Note: the PDK is modified. The flow below ran on ASAP7 with modified .lib files, in which the cells' delays, pin capacitances and power were randomly rescaled. The results are therefore not those of the original ASAP7. The other PDK files (.lef, .gds, wire RC) are unchanged.

File: config.mk
export PLATFORM = asap7
export DESIGN_NAME = pipeline_stall_controller
export DESIGN_NICKNAME = d
export VERILOG_FILES = /design/src/rtl/pipectrl_pkg.sv /design/src/rtl/md_occupancy_counter.sv /design/src/rtl/pipeline_stall_controller.sv
export SDC_FILE = /design/constraint.sdc
export NUM_CORES = 1
export LEC_CHECK = 0
export ABC_AREA = 1
export BUFFER_PORTS_ARGS = -buffer_cell BUFx3_ASAP7_75t_R
export CAP_MARGIN = 20
export CORE_AREA = 1 1 5.1 5.3
export CORNER = WC
export DETAILED_ROUTE_END_ITERATION = 6
export DIE_AREA = 0 0 6.1 6.3
export PLACE_DENSITY = 0.7
export SYNTH_ARGS = -nofsm -noshare
export SYNTH_HDL_FRONTEND = slang
export SYNTH_HIERARCHICAL = 1
export SYNTH_MINIMUM_KEEP_SIZE = 0
export SYNTH_SLANG_ARGS = --single-unit
export WC_NLDM_LIB_FILES = /design/modified/asap7sc7p5t_AO_RVT_SS_nldm_211120.lib /design/modified/asap7sc7p5t_INVBUF_RVT_SS_nldm_220122.lib /design/modified/asap7sc7p5t_OA_RVT_SS_nldm_211120.lib /design/modified/asap7sc7p5t_SIMPLE_RVT_SS_nldm_211120.lib /design/modified/asap7sc7p5t_SEQ_RVT_SS_nldm_220123.lib
File: constraint.sdc
# times in ps, capacitances in fF
create_clock -name clk -period 970 [get_ports clk]
set_clock_uncertainty 20 [all_clocks]
set_input_delay 48.5 -clock clk [delete_from_list [all_inputs] [get_ports clk]]
set_output_delay 48.5 -clock clk [all_outputs]
set_load 5 [all_outputs]
File: src/rtl/pipectrl_pkg.sv
// Shared definitions for the semiMIPS pipeline stall/flush controller:
// MULT/DIV occupancy state encoding and default latency/counter width.
package pipectrl_pkg;

  typedef enum logic {
    IDLE = 1'b0,
    BUSY = 1'b1
  } md_state_e;

  localparam int MDLAT_DEF  = 32;
  localparam int MDCNTW_DEF = 6;

endpackage : pipectrl_pkg

File: src/rtl/md_occupancy_counter.sv
// MULT/DIV occupancy down-counter: loads MDLAT on a start and counts to zero,
// flagging the final occupied cycle so the controller can release the stall.
module md_occupancy_counter
  import pipectrl_pkg::*;
#(
  parameter int MDLAT  = MDLAT_DEF,
  parameter int MDCNTW = MDCNTW_DEF
) (
  input  logic clk,
  input  logic rst_n,
  input  logic load,
  output logic busy,
  output logic last
);

  logic [MDCNTW-1:0] cnt_q;
  logic [MDCNTW-1:0] cnt_d;

  always_comb begin
    cnt_d = cnt_q;
    if (load) begin
      cnt_d = MDCNTW'(MDLAT);
    end else if (cnt_q != '0) begin
      cnt_d = cnt_q - MDCNTW'(1);
    end
  end

  always_ff @(posedge clk or negedge rst_n) begin
    if (!rst_n) begin
      cnt_q <= '0;
    end else begin
      cnt_q <= cnt_d;
    end
  end

  assign busy = (cnt_q != '0);
  assign last = (cnt_q == MDCNTW'(1));

endmodule : md_occupancy_counter

File: src/rtl/pipeline_stall_controller.sv
// Central stall/flush sequencer merging load-use, MULT/DIV occupancy and branch flushes.
// Optional performance counters (stallcnt/flushcnt) are enabled by PIPECTRL_PERF_EN.
module pipeline_stall_controller
  import pipectrl_pkg::*;
#(
  parameter int MDLAT  = MDLAT_DEF,
  parameter int MDCNTW = MDCNTW_DEF
) (
  input  logic        clk,
  input  logic        rst_n,
  input  logic        loaduse,
  input  logic        mdreq,
  input  logic        hilord,
  input  logic        brtaken,
  output logic        pcen,
  output logic        ifiden,
  output logic        ifidflush,
  output logic        ctrlsig,
  output logic        mdstart,
`ifdef PIPECTRL_PERF_EN
  output logic [31:0] stallcnt,
  output logic [31:0] flushcnt,
`endif
  output logic        mdbusy
);

  md_state_e state_q;
  md_state_e state_d;
  logic      md_busy;
  logic      md_last;
  logic      stall;

  md_occupancy_counter #(
    .MDLAT  (MDLAT),
    .MDCNTW (MDCNTW)
  ) u_md_cnt (
    .clk   (clk),
    .rst_n (rst_n),
    .load  (mdstart),
    .busy  (md_busy),
    .last  (md_last)
  );

  always_ff @(posedge clk or negedge rst_n) begin
    if (!rst_n) begin
      state_q <= IDLE;
    end else begin
      state_q <= state_d;
    end
  end

  always_comb begin
    state_d = state_q;
    case (state_q)
      IDLE: if (mdstart) state_d = BUSY;
      BUSY: if (md_last || !md_busy) state_d = IDLE;
      default: state_d = IDLE;
    endcase
  end

  assign stall = loaduse | ((state_q == BUSY) & (mdreq | hilord));

  // if/else (not ?:) so an X on brtaken or stall falls through to the run defaults.
  always_comb begin
    pcen      = 1'b1;
    ifiden    = 1'b1;
    ifidflush = 1'b0;
    ctrlsig   = 1'b0;
    mdstart   = 1'b0;
    if (!rst_n) begin
      mdstart = 1'b0;
    end else if (brtaken) begin
      ifidflush = 1'b1;
      ctrlsig   = 1'b1;
    end else if (stall) begin
      pcen    = 1'b0;
      ifiden  = 1'b0;
      ctrlsig = 1'b1;
    end else begin
      mdstart = mdreq & (state_q == IDLE);
    end
  end

  assign mdbusy = (state_q == BUSY);

`ifdef PIPECTRL_PERF_EN
  logic        stall_act;
  logic [31:0] stallcnt_q;
  logic [31:0] stallcnt_d;
  logic [31:0] flushcnt_q;
  logic [31:0] flushcnt_d;

  assign stall_act = !brtaken && stall;

  always_comb begin
    stallcnt_d = stallcnt_q;
    flushcnt_d = flushcnt_q;
    if (stall_act) stallcnt_d = stallcnt_q + 32'd1;
    if (brtaken)   flushcnt_d = flushcnt_q + 32'd1;
  end

  always_ff @(posedge clk or negedge rst_n) begin
    if (!rst_n) begin
      stallcnt_q <= '0;
      flushcnt_q <= '0;
    end else begin
      stallcnt_q <= stallcnt_d;
      flushcnt_q <= flushcnt_d;
    end
  end

  assign stallcnt = stallcnt_q;
  assign flushcnt = flushcnt_q;
`endif

endmodule : pipeline_stall_controller
File: asap7_excerpts/config.mk
# Some lines of asap7/config.mk
# The design's config.mk overrides what is set with ?=.
export DONT_USE_CELLS          = *x1p*_ASAP7* *xp*_ASAP7*
export DONT_USE_CELLS          += SDF* ICG*
export IO_PLACER_H             ?= M4
export IO_PLACER_V             ?= M5
export PLACE_DENSITY ?= 0.60
export MIN_ROUTING_LAYER       ?= M2
export MIN_CLK_ROUTING_LAYER   ?= M4
export MAX_ROUTING_LAYER       ?= M7
File: asap7_excerpts/tech.lef
# Some lines of asap7/lef/asap7_tech_1x_201209.lef
LAYER M1
  TYPE ROUTING ;
  DIRECTION VERTICAL ;
  PITCH 0.036 ;
  WIDTH 0.018 ;
END M1
LAYER M2
  TYPE ROUTING ;
  DIRECTION HORIZONTAL ;
  WIDTH 0.018 ;
  PITCH 0.045 0.036 ;
END M2
LAYER M3
  TYPE ROUTING ;
  DIRECTION VERTICAL ;
  PITCH 0.036 ;
  WIDTH 0.018 ;
END M3
LAYER M4
  TYPE ROUTING ;
  DIRECTION HORIZONTAL ;
  PITCH 0.048 ;
  WIDTH 0.024 ;
END M4
LAYER M5
  TYPE ROUTING ;
  DIRECTION VERTICAL ;
  PITCH 0.048 ;
  WIDTH 0.024 ;
END M5
LAYER M6
  TYPE ROUTING ;
  DIRECTION HORIZONTAL ;
  PITCH 0.064 ;
  WIDTH 0.032 ;
END M6
LAYER M7
  TYPE ROUTING ;
  DIRECTION VERTICAL ;
  PITCH 0.064 ;
  WIDTH 0.032 ;
  TYPE ROUTING ;
  DIRECTION VERTICAL ;
END M7
# Some lines of asap7/lef/asap7sc7p5t_28_R_1x_220121a.lef
SITE asap7sc7p5t
  CLASS CORE ;
  SIZE 0.054 BY 0.270 ;
END asap7sc7p5t
File: asap7_excerpts/setRC.tcl
# Some lines of asap7/setRC.tcl
# kohm/um and fF/um, for estimates until the routed wires are extracted.
set_layer_rc -layer M2 -resistance 4.62311E-02 -capacitance 1.84542E-01
set_layer_rc -layer M3 -resistance 3.63251E-02 -capacitance 1.53955E-01
set_layer_rc -layer M4 -resistance 2.03083E-02 -capacitance 1.89434E-01
set_layer_rc -layer M5 -resistance 1.93005E-02 -capacitance 1.71593E-01
set_layer_rc -layer M6 -resistance 1.18619E-02 -capacitance 1.76146E-01
set_layer_rc -layer M7 -resistance 1.25311E-02 -capacitance 1.47030E-01
set_wire_rc -signal -resistance 3.23151E-02 -capacitance 1.73323E-01
set_wire_rc -clock -resistance 5.13971E-02 -capacitance 1.44549E-01
File: asap7_excerpts/modified/cells.lib
/* modified .lib (not the original values) */
/* An excerpt, not the whole library; the values are the modified ones that the flow read. Cells:
   for some kinds of gate, the type with the most total area after synthesis of run 1. It also
   covers part of the worst setup path after synthesis of run 1. Delay tables are given for some
   arcs of that path, cut to the rows and columns near its slews and loads. Of an arc's conditions,
   only those that set its delay on the path are kept. The other tables are samples, cut to their
   first index points. Units and nominal conditions, the same in each file, are given once.
   Everything else is left out. */
/* /design/modified/asap7sc7p5t_AO_RVT_SS_nldm_211120.lib (modified) */
library (asap7sc7p5t_AO_RVT_SS_nldm_211120) {
  delay_model : table_lookup;
  capacitive_load_unit (1,ff);
  leakage_power_unit : "1pW";
  time_unit : "1ps";
  voltage_unit : "1V";
  nom_voltage : 0.63;
  lu_table_template (delay_template_7x7_x1) {
    variable_1 : input_net_transition;
    variable_2 : total_output_net_capacitance;
  }
  cell (AO31x2_ASAP7_75t_R) {
    area : 0.23328;
    leakage_power () {
      value : 1437.42;
    }
    pin (Y) {
      direction : output;
      function : "(A1 * A2 * A3) + (B)";
      timing () {
        related_pin : "A1";
        timing_sense : positive_unate;
        timing_type : combinational;
        cell_rise (delay_template_7x7_x1) {
          index_1 ("5, 10, 20");
          index_2 ("1.44, 2.88");
          values ( \
            "38.5097, 45.9755", \
            "40.1951, 47.656", \
            "44.1691, 51.5917" \
          );
        }
      }
    }
    pin (A1) {
      direction : input;
      capacitance : 1.40404;
    }
    pin (A2) {
      direction : input;
      capacitance : 1.30453;
    }
    pin (A3) {
      direction : input;
      capacitance : 1.29175;
    }
    pin (B) {
      direction : input;
      capacitance : 1.17713;
    }
  }
}
/* /design/modified/asap7sc7p5t_INVBUF_RVT_SS_nldm_220122.lib (modified) */
library (asap7sc7p5t_INVBUF_RVT_SS_nldm_211120) {
  lu_table_template (delay_template_7x7_x1) {
    variable_1 : input_net_transition;
    variable_2 : total_output_net_capacitance;
  }
  cell (BUFx2_ASAP7_75t_R) {
    area : 0.0729;
    leakage_power () {
      value : 1527.58;
    }
    pin (Y) {
      direction : output;
      function : "A";
      timing () {
        related_pin : "A";
        timing_sense : positive_unate;
        timing_type : combinational;
        cell_rise (delay_template_7x7_x1) {
          index_1 ("5, 10");
          index_2 ("1.44, 2.88, 5.76");
          values ( \
            "43.9328, 53.4686, 70.8577", \
            "47.3476, 56.9261, 74.1362" \
          );
        }
      }
    }
    pin (A) {
      direction : input;
      capacitance : 0.53689;
    }
  }
  cell (INVx1_ASAP7_75t_R) {
    area : 0.04374;
    leakage_power () {
      value : 466.724;
    }
    pin (Y) {
      direction : output;
      function : "!A";
      timing () {
        related_pin : "A";
        timing_sense : negative_unate;
        timing_type : combinational;
        cell_rise (delay_template_7x7_x1) {
          index_1 ("20, 40, 80");
          index_2 ("0.72, 1.44, 2.88");
          values ( \
            "30.2679, 39.8573, 58.338", \
            "40.1337, 53.3841, 73.4425", \
            "53.1925, 71.643, 99.3488" \
          );
        }
      }
    }
    pin (A) {
      direction : input;
      capacitance : 0.578766;
    }
  }
}
/* /design/modified/asap7sc7p5t_OA_RVT_SS_nldm_211120.lib (modified) */
library (asap7sc7p5t_OA_RVT_SS_nldm_211120) {
  lu_table_template (delay_template_7x7_x1) {
    variable_1 : input_net_transition;
    variable_2 : total_output_net_capacitance;
  }
  power_lut_template (power_template_7x7_x1) {
    variable_1 : input_transition_time;
    variable_2 : total_output_net_capacitance;
  }
  cell (OAI21x1_ASAP7_75t_R) {
    area : 0.11664;
    leakage_power () {
      value : 1298.26;
    }
    pin (Y) {
      direction : output;
      function : "(!A1 * !A2) + (!B)";
      timing () {
        related_pin : "B";
        timing_sense : negative_unate;
        timing_type : combinational;
        when : "(!A1 * A2)";
        cell_fall (delay_template_7x7_x1) {
          index_1 ("80, 160, 320");
          index_2 ("1.44, 2.88, 5.76");
          values ( \
            "53.6328, 69.0656, 93.7158", \
            "71.4144, 92.3537, 125.735", \
            "96.0713, 123.823, 169.013" \
          );
        }
      }
      internal_power () {
        related_pin : "B";
        when : "(!A1 * A2)";
        rise_power (power_template_7x7_x1) {
          index_1 ("5, 10");
          index_2 ("0.72, 1.44");
          values ( \
            "0.17441, 0.176592", \
            "0.17131, 0.173487" \
          );
        }
      }
    }
    pin (A1) {
      direction : input;
      capacitance : 1.00768;
    }
    pin (A2) {
      direction : input;
      capacitance : 0.85688;
    }
    pin (B) {
      direction : input;
      capacitance : 1.14421;
    }
  }
}
/* /design/modified/asap7sc7p5t_SIMPLE_RVT_SS_nldm_211120.lib (modified) */
library (asap7sc7p5t_SIMPLE_RVT_SS_nldm_211120) {
  lu_table_template (delay_template_7x7_x1) {
    variable_1 : input_net_transition;
    variable_2 : total_output_net_capacitance;
  }
  power_lut_template (power_template_7x7_x1) {
    variable_1 : input_transition_time;
    variable_2 : total_output_net_capacitance;
  }
  cell (AND2x4_ASAP7_75t_R) {
    area : 0.1458;
    leakage_power () {
      value : 2529.48;
    }
    pin (Y) {
      direction : output;
      function : "(A * B)";
      timing () {
        related_pin : "A";
        timing_sense : positive_unate;
        timing_type : combinational;
        cell_fall (delay_template_7x7_x1) {
          index_1 ("40, 80");
          index_2 ("5.76, 11.52");
          values ( \
            "86.542, 101.505", \
            "109.265, 124.677" \
          );
        }
      }
    }
    pin (A) {
      direction : input;
      capacitance : 1.22913;
    }
    pin (B) {
      direction : input;
      capacitance : 1.18019;
    }
  }
  cell (NAND2x1_ASAP7_75t_R) {
    area : 0.08748;
    leakage_power () {
      value : 703.731;
    }
    pin (Y) {
      direction : output;
      function : "(!A) + (!B)";
    }
    pin (A) {
      direction : input;
      capacitance : 0.961895;
    }
    pin (B) {
      direction : input;
      capacitance : 0.961422;
    }
  }
  cell (NAND2x2_ASAP7_75t_R) {
    area : 0.1458;
    pin (Y) {
      direction : output;
      function : "(!A) + (!B)";
      timing () {
        related_pin : "A";
        timing_sense : negative_unate;
        timing_type : combinational;
        cell_rise (delay_template_7x7_x1) {
          index_1 ("160, 320");
          index_2 ("1.44, 2.88");
          values ( \
            "83.1183, 100.61", \
            "113.877, 137.078" \
          );
        }
      }
    }
    pin (A) {
      direction : input;
      capacitance : 1.86287;
    }
    pin (B) {
      direction : input;
      capacitance : 1.98739;
    }
  }
  cell (NOR2x1_ASAP7_75t_R) {
    area : 0.08748;
    leakage_power () {
      value : 1284.9;
    }
    pin (Y) {
      direction : output;
      function : "(!A * !B)";
      timing () {
        related_pin : "B";
        timing_sense : negative_unate;
        timing_type : combinational;
        cell_fall (delay_template_7x7_x1) {
          index_1 ("80, 160");
          index_2 ("0.72, 1.44, 2.88");
          values ( \
            "32.6359, 41.2082, 54.2585", \
            "44.9733, 56.6661, 75.0564" \
          );
        }
      }
      internal_power () {
        related_pin : "B";
        rise_power (power_template_7x7_x1) {
          index_1 ("5, 10, 20");
          index_2 ("0.72, 1.44, 2.88");
          values ( \
            "0.177272, 0.179852, 0.181269", \
            "0.172519, 0.175614, 0.178203", \
            "0.168685, 0.171203, 0.175068" \
          );
        }
      }
    }
    pin (A) {
      direction : input;
      capacitance : 1.10004;
    }
    pin (B) {
      direction : input;
      capacitance : 1.11812;
    }
  }
  cell (OR3x1_ASAP7_75t_R) {
    area : 0.08748;
    leakage_power () {
      value : 1093.58;
    }
    pin (Y) {
      direction : output;
      function : "(A) + (B) + (C)";
      timing () {
        related_pin : "A";
        timing_sense : positive_unate;
        timing_type : combinational;
        cell_rise (delay_template_7x7_x1) {
          index_1 ("5, 10, 20");
          index_2 ("0.72, 1.44, 2.88");
          values ( \
            "20.5984, 25.8166, 35.816", \
            "22.4657, 27.7097, 37.7561", \
            "26.1897, 31.4059, 41.3382" \
          );
        }
      }
    }
    pin (A) {
      direction : input;
      capacitance : 0.746883;
    }
    pin (B) {
      direction : input;
      capacitance : 0.694828;
    }
    pin (C) {
      direction : input;
      capacitance : 0.695537;
    }
  }
  cell (TIEHIx1_ASAP7_75t_R) {
    area : 0.04374;
    leakage_power () {
      value : 0.812534;
    }
    pin (H) {
      direction : output;
      function : "1";
    }
  }
  cell (XOR2x2_ASAP7_75t_R) {
    area : 0.16038;
    leakage_power () {
      value : 3159.87;
    }
    pin (Y) {
      direction : output;
      function : "(A * !B) + (!A * B)";
      timing () {
        related_pin : "A";
        timing_sense : positive_unate;
        timing_type : combinational;
        when : "!B";
        cell_rise (delay_template_7x7_x1) {
          index_1 ("5, 10, 20");
          index_2 ("1.44, 2.88");
          values ( \
            "36.9321, 43.7584", \
            "38.5606, 45.3723", \
            "41.3659, 48.1774" \
          );
        }
      }
    }
    pin (A) {
      direction : input;
      capacitance : 0.999761;
    }
    pin (B) {
      direction : input;
      capacitance : 1.06336;
    }
  }
}
/* /design/modified/asap7sc7p5t_SEQ_RVT_SS_nldm_220123.lib (modified) */
library (asap7sc7p5t_SEQ_RVT_SS_nldm_220123) {
  lu_table_template (delay_template_7x7) {
    variable_1 : input_net_transition;
    variable_2 : total_output_net_capacitance;
  }
  power_lut_template (passive_power_template_7x1) {
    variable_1 : input_transition_time;
  }
  cell (DFFASRHQNx1_ASAP7_75t_R) {
    area : 0.37908;
    leakage_power () {
      value : 3323.64;
    }
    pin (QN) {
      direction : output;
      function : "IQN";
      timing () {
        related_pin : "CLK";
        timing_sense : non_unate;
        timing_type : rising_edge;
        cell_fall (delay_template_7x7) {
          index_1 ("5, 10");
          index_2 ("5.76, 11.52");
          values ( \
            "246.399, 311.078", \
            "250.046, 314.796" \
          );
        }
      }
    }
    pin (CLK) {
      direction : input;
      capacitance : 0.572856;
      internal_power () {
        when : "(!D * !RESETN * !SETN * !QN)";
        rise_power (passive_power_template_7x1) {
          index_1 ("5, 10, 20");
          values ( \
            "0.18255, 0.181199, 0.179057" \
          );
        }
      }
    }
    pin (D) {
      direction : input;
      capacitance : 0.696711;
    }
    pin (RESETN) {
      direction : input;
      capacitance : 0.929313;
    }
    pin (SETN) {
      direction : input;
      capacitance : 1.35486;
    }
    ff (IQN,IQNN) {
      clear : "!SETN";
      clocked_on : "CLK";
      next_state : "!D";
      preset : "!RESETN";
    }
  }
}
Results with the modified .lib:
; Use of the excerpt's cells after synthesis of run 1
[synth_cell_usage]
columns = cell, count, area_um2
row1 = DFFASRHQNx1, 7, 2.654
row2 = NOR2x1, 12, 1.050
row3 = OAI21x1, 4, 0.467
row4 = NAND2x1, 4, 0.350
row5 = XOR2x2, 2, 0.321
row6 = NAND2x2, 2, 0.292
row7 = INVx1, 6, 0.262
row8 = OR3x1, 3, 0.262
row9 = AO31x2, 1, 0.233
row10 = AND2x4, 1, 0.146
row11 = TIEHIx1, 2, 0.087
row12 = BUFx2, 1, 0.073
row13 = types not in the excerpt (9), 11, 1.414
row14 = all cells, 56, 7.611

; Cell delays on the worst setup path before layout of run 1
; OpenSTA, ideal clock, no wires.
[synth_launch]
path_kind = flip-flop to flip-flop
launch_clk_at_ps = 0.0
[synth_path_arcs]
columns = cell, pins, edge_in_out, input_transition_ps, output_load_fF, cell_delay_ps
row1 = DFFASRHQNx1, CLK -> QN, rise -> fall, 0.0, 6.90, 255.5
row2 = NAND2x2, A -> Y, fall -> rise, 192.5, 1.12, 85.2
row3 = NOR2x1, B -> Y, rise -> fall, 93.5, 2.49, 54.0
row4 = AND2x4, A -> Y, fall -> fall, 55.2, 7.04, 98.6
row5 = INVx1, A -> Y, fall -> rise, 49.1, 2.29, 70.3
row6 = OAI21x1, B -> Y, rise -> fall, 88.3, 4.46, 85.5
row7 = NOR2x1, B -> Y, fall -> rise, 103.4, 0.70, 31.3
[synth_path_end]
arrival_time_ps = 680.4
t_required_ps = 866.4
path_slack_ps = 186.0

Results with the modified .lib:
==> flow_metrics.py, run 1 <==
metrics = {
    "run_status": {
        "status": "finished, final reports clean",
    },
    "worst_setup_path": {
        "start_kind": "register",
        "slowest_delay_ps": 290,
        "cp.buffers_inverters": 1,
        "critPathMaxFanout": 4,
        "cp.arrival_ps": 821,
        "path_class": "register to register",
        "reg2reg_slack_ps": 178,
        "crit_path_end_kind": "register",
        "timing.rr.start": "mdbusy$_DFF_PN0_",
        "cp_top_family": "flip-flops",
        "r2r_end": "u_md_cnt/cnt_q[4]$_DFFE_PN0P_",
        "cp.required_ps": 999,
        "worstRegToRegCells": 6,
        "cp_cell_sequence": "NAND2x2 -> NOR2x1 -> AND2x4 -> INVx1 -> OAI21x1 -> NOR2x1",
        "worst_path_most_repeated_cell": "NOR2x1",
        "slowest_stage": "DFFASRHQNx1",
    },
    "clock_tree": {
        "clkLatencyLatePin_ps": 110,
        "h-tree-depth": 1,
        "cts.reportedPaths.clkPinSlew_ps": 48,
        "cts_made_buffers": 3,
        "cts_root_buffer": "BUFx2",
        "clockBufferDepth": 2,
        "clkSinkCount": 7,
        "cts_tree": "built",
    },
    "cells_and_area": {
        "syn_to_final_growth_pct": 35.2,
        "layout_commonest_cell": "NOR2x1",
        "diodes": 0,
        "final_cell_mix": "NOR2x1, BUFx3, BUFx2",
        "fin_nets": 88,
        "fin_area_sq_um": 10.3,
        "nFillCells": 98,
        "utilization": 0.628,
        "layout-drive-gt1-share": 0.407,
    },
    "floorplanning": {
        "start_util": 0.464,
        "die_area_sq_um": 38.4,
        "pin_count": 12,
        "coreArea_sq_um": 16.4,
        "fp.dieW_um": 6.10,
        "rows": 15,
        "dieHeight_um": 6.30,
    },
    "logic_synthesis": {
        "syn_inst": 56,
        "async_flop_share": 1.00,
        "synth_cell_types": 21,
        "yosysSeqAreaShare": 0.349,
        "ys_seq_elements": 7,
        "ys_warn_count": 33,
        "synth_ff_type": "DFFASRHQNx1",
        "syn_area_sq_um": 7.61,
        "avgSynthCellArea_sq_um": 0.136,
    },
    "routing": {
        "viasPerCell": 5.02,
        "postRouteWirelength_um": 139,
        "post_drt_wl_per_cell_um": 1.25,
        "vias": 557,
        "route.detailed.drc": 0,
        "first_pass_iters": 1,
        "drt_iter0_markers": 0,
        "ant_nets": 0,
    },
    "worst_hold_path": {
        "hold_path.class": "input pin to register",
        "worst_hold_path.endpoint": "u_md_cnt/cnt_q[1]$_DFFE_PN0P_",
        "hold_depth": 4,
        "hold_path.startpoint": "brtaken",
    },
    "placement": {
        "portBuffers": 11,
        "post-dp-hpwl_um": 112,
        "gp_congestion": 0.490,
        "dpl-instance-area_sq_um": 9.59,
        "post-place-ws_ps": 184,
    },
    "pwr": {
        "pwr-share-clk": 0.109,
        "p_int_mw": 0.0262,
        "switchingPower_mw": 0.0251,
        "power_frac_comb": 0.554,
        "swShare": 0.489,
        "sequentialPowerShare": 0.337,
        "vdd_drop_max_v": 0.000964,
        "power_density_nw_per_um2": 4990,
        "p_leak_nw": 75.0,
    },
    "timing": {
        "fmax_ghz": 1.26,
        "layout_setup_ws_ps": 178,
        "hold_viol": 0,
        "tightest_slew_ps": 243,
        "setup_viol": 0,
        "drv_slew": 0,
        "slew-limit-headroom": 0.241,
        "fin_crit_sh": 0.816,
        "rsz0062_at_grt": "no",
        "finalSetupTns_ps": 0,
        "fin_crit_ps": 792,
    },
    "job": {
        "cap_violations": 0,
    },
    "grt": {
        "grt_pass1_wl_um": 241,
        "grt_use_total": 0.0509,
        "gr-total-overflow": 0,
        "grt_max_degree": 8,
        "first_global_vias": 551,
    },
}
power by group through the flow:
stage	combinational, mW	sequential, mW	clock, mW
floorplan	0.0234	0.0169	0
global placement	0.0269	0.0175	0
detailed placement	0.0271	0.0175	0
CTS	0.0283	0.0173	0.00566
global route	0.0297	0.0176	0.00604
finish	0.0284	0.0173	0.00561
stage by stage:
step	cells	total power, mW	hold WS [ps]
5_1_grt	111	0.0534	19.2
3_5_place_dp	101	0.0447	20.1
4_1_cts	111	0.0513	22.0
6_report	111	0.0514	23.0
3_3_place_gp	101	0.0443	19.4
2_1_floorplan	61	0.0403	-27.4
flip-flops by register name, summed over array words and instances (netlist names):
name / count
mdbusy: 1
u_md_cnt/cnt_q: 6
layer usage:
layer	vias to the layer above	wire, um	global-route usage
M1	210	-	-
M6	0	0	0
M7	-	0	0
M2	299	48	0.103
M4	13	9	0.0161
M3	35	70	0.102
M5	0	11	0.0283
Yosys cell counts, drive strengths merged (2+ instances only):
cell type / n / area share
AOI21: 2 / 0.031
DFFASRHQN: 7 / 0.35
INV: 10 / 0.073
NAND2: 6 / 0.084
NAND3: 2 / 0.059
NOR2: 12 / 0.14
OAI21: 4 / 0.061
OR3: 3 / 0.034
TIEHI: 2 / 0.011
XOR2: 2 / 0.042
worst max path at each step:
stage                     start                             to  slack, ps  cells after the start
2_1_floorplan  mdbusy$_DFF_PN0_  u_md_cnt/cnt_q[0]$_DFFE_PN0P_        186                      6
3_3_place_gp   mdbusy$_DFF_PN0_  u_md_cnt/cnt_q[4]$_DFFE_PN0P_        192                      6
3_5_place_dp   mdbusy$_DFF_PN0_  u_md_cnt/cnt_q[3]$_DFFE_PN0P_        184                      6
4_1_cts        mdbusy$_DFF_PN0_  u_md_cnt/cnt_q[3]$_DFFE_PN0P_        177                      6
5_1_grt        mdbusy$_DFF_PN0_  u_md_cnt/cnt_q[3]$_DFFE_PN0P_        151                      6
6_report       mdbusy$_DFF_PN0_  u_md_cnt/cnt_q[4]$_DFFE_PN0P_        178                      6
what timing repair did:
item | in CTS | in global routing
hold buffers | 6 | 0
hold endpoints to repair | 8 | 0
gates resized for setup | 0 | 0
setup buffers | 0 | 0
worst min-delay path, delay by kind of cell:
family | cells | cell delay [ps]
AND/OR/NAND/NOR | 2 | 93
AO/OA/AOI/OAI | 1 | 22
buffers and inverters | 1 | 44
cells by family (layout without fill, tap and decap cells):
family | after synthesis | count (layout) | share of synthesized area
simple gates | 26 | 26 | 0.372
flops | 7 | 7 | 0.349
other cells | 2 | 7 | 0.0115
compound gates | 7 | 7 | 0.123
xor+xnor | 3 | 3 | 0.0632
buf+inv | 11 | 31 | 0.0824
layout make-up:
type | instances | area (sq um) | area share
Multi-Input combinational cell | 36 | 4.24 | 0.412
Sequential cell | 7 | 2.65 | 0.258
Timing Repair Buffer | 17 | 1.40 | 0.136
Tap cell | 30 | 0.875 | 0.0850
Inverter | 10 | 0.554 | 0.0538
Tie cell | 7 | 0.306 | 0.0297
Clock buffer | 3 | 0.219 | 0.0212
Clock inverter | 1 | 0.0437 | 0.00425
Note: power is estimated with default switching activity, not from simulation.
==> run 2: changes to the inputs <==
- clock period: 970 -> 830 ps (I/O delays scaled with it)
Results with the modified .lib:
==> run 2 against run 1 <==
Compared with the run above:
- die area stayed put
- utilization is 0.44 points higher
- total power is 16% higher
- worst hold slack worse by 5.1 ps
- global-route usage is 0.31 points lower
- register-to-register slack worse by 65 ps
- flip-flop and latch count stayed put
- largest power group unchanged
==> flow_metrics.py, run 2 (synthesis gave the netlist of run 1 again) <==
metrics = {
    "run_status": {
        "status": "finished, final reports clean",
    },
    "routing": {
        "post_drt_wl_per_cell_um": 1.13,
        "wl_m2_um": 47,
        "drt_iter0_markers": 0,
        "first_pass_iters": 1,
        "m3_length_um": 61,
        "dr_wl_m4_um": 7,
        "ant_nets": 0,
        "vias": 534,
        "postRouteWirelength_um": 126,
        "viasPerCell": 4.77,
        "route.detailed.drc": 0,
    },
    "timing": {
        "drv_slew": 0,
        "hold_viol": 0,
        "setup_viol": 0,
        "tightest_slew_ps": 209,
        "fmax_ghz": 1.35,
        "fin_crit_ps": 743,
        "fin_crit_sh": 0.895,
        "finalSetupTns_ps": 0,
        "rsz0062_at_grt": "no",
        "slew-limit-headroom": 0.347,
    },
    "pwr": {
        "pwr-share-clk": 0.108,
        "p_leak_nw": 75.8,
        "switchingPower_mw": 0.0288,
        "power_frac_comb": 0.567,
        "p_total_mw": 0.0595,
        "swShare": 0.484,
        "sequentialPowerShare": 0.325,
        "power_density_nw_per_um2": 5740,
        "vdd_drop_max_v": 0.00105,
        "p_int_mw": 0.0306,
    },
    "cells_and_area": {
        "layout_commonest_cell": "NOR2x1",
        "utilization": 0.632,
        "largest_register": "u_md_cnt/cnt_q",
        "diodes": 0,
        "syn_to_final_growth_pct": 36.2,
        "final_cell_mix": "NOR2x1, BUFx3, BUFx2",
        "layout-drive-gt1-share": 0.415,
        "fin_nets": 89,
        "largest_reg_flops": 6,
    },
    "grt": {
        "grt_max_degree": 8,
        "grt_use_total": 0.0478,
        "gr-total-overflow": 0,
        "grt_pass1_wl_um": 221,
        "first_global_vias": 534,
    },
    "floorplanning": {
        "rows": 15,
        "start_util": 0.464,
        "pin_count": 12,
        "fp.dieW_um": 6.10,
        "dieHeight_um": 6.30,
        "coreArea_sq_um": 16.4,
        "die_area_sq_um": 38.4,
    },
    "worst_setup_path": {
        "crit_path_end_kind": "output port",
        "start_kind": "register",
        "worstRegToRegCells": 6,
        "reg2reg_slack_ps": 113,
        "cp.required_ps": 769,
        "critPathMaxFanout": 3,
        "cp.arrival_ps": 681,
        "path_class": "register to output port",
        "slowest_stage": "DFFASRHQNx1",
        "slowest_delay_ps": 241,
        "cp_cell_sequence": "BUFx2 -> INVx5 -> AOI21x1 -> OR3x1 -> BUFx3",
    },
    "clock_tree": {
        "postCtsSetupBuffers": 0,
        "cts_made_buffers": 3,
        "clockBufferDepth": 2,
        "clkSinkCount": 7,
        "cts.reportedPaths.clkPinSlew_ps": 44,
        "clkLatencyLatePin_ps": 110,
        "cts_tree": "built",
        "h-tree-depth": 1,
        "cts_root_buffer": "BUFx2",
    },
    "worst_hold_path": {
        "hold_depth": 4,
        "hold_path.class": "input pin to register",
    },
    "job": {
        "cap_violations": 0,
    },
    "placement": {
        "gp_congestion": 0.492,
        "post-dp-hpwl_um": 102,
        "portBuffers": 11,
    },
}
[run 2: power groups by stage]
stage / sequential [mW] / combinational [mW] / clock, mW
after floorplan: 0.0197 / 0.0273 / 0
after global placement: 0.0196 / 0.0323 / 0
after detailed placement: 0.0196 / 0.0323 / 0
after CTS: 0.0194 / 0.0338 / 0.00644
after global routing: 0.0198 / 0.0354 / 0.00683
final: 0.0193 / 0.0337 / 0.00642
[run 2: cell type report]
type | instances | area [sq um]
clock buffer | 3 | 0.219
clock inverter | 1 | 0.0437
fill | 97 | 6.04
inverter | 10 | 0.554
multi-input combinational | 36 | 4.24
sequential | 7 | 2.65
tap | 30 | 0.875
tie | 7 | 0.306
timing repair buffer | 18 | 1.47
[run 2: final timing paths]
check,startpoint,endpoint
max,mdbusy$_DFF_PN0_,ifiden
min,brtaken,u_md_cnt/cnt_q[1]$_DFFE_PN0P_
max reg2reg,mdbusy$_DFF_PN0_,u_md_cnt/cnt_q[4]$_DFFE_PN0P_
min reg2reg,u_md_cnt/cnt_q[5]$_DFFE_PN0P_,u_md_cnt/cnt_q[5]$_DFFE_PN0P_
max in group asynchronous,rst_n,mdbusy$_DFF_PN0_
min in group asynchronous,rst_n,u_md_cnt/cnt_q[3]$_DFFE_PN0P_
[run 2: repair_timing]
item	in CTS	in global routing
gates resized for setup	0	0
hold endpoints to repair	8	0
hold buffers	6	0
[run 2: worst max-delay path: cells and delay by family (launching register included)]
family / cells / cell delay [ps]
compound gates: 1 / 38
buf+inv: 3 / 235
simple gates: 1 / 58
flops: 1 / 241
[run 2: layer usage]
metal  GRT usage  vias up  part of all wire
M7             0        -                 0
M6             0        0                 0
M5        0.0326        0             0.079
M4        0.0161       15             0.056
M3        0.0911       26              0.48
M2        0.0952      280              0.37
M1             -      213                 -
[run 2: metrics by stage]
step | hold slack, ps | instance area [sq um] | cells | worst slack [ps]
floorplan | -34.4 | 7.83 | 61 | 46.0
global placement | 12.0 | 9.67 | 102 | 114
detailed placement | 12.4 | 9.67 | 102 | 109
CTS | 18.1 | 10.4 | 112 | 86.9
global route | 21.8 | 10.4 | 112 | 71.3
finish | 17.9 | 10.4 | 112 | 87.1
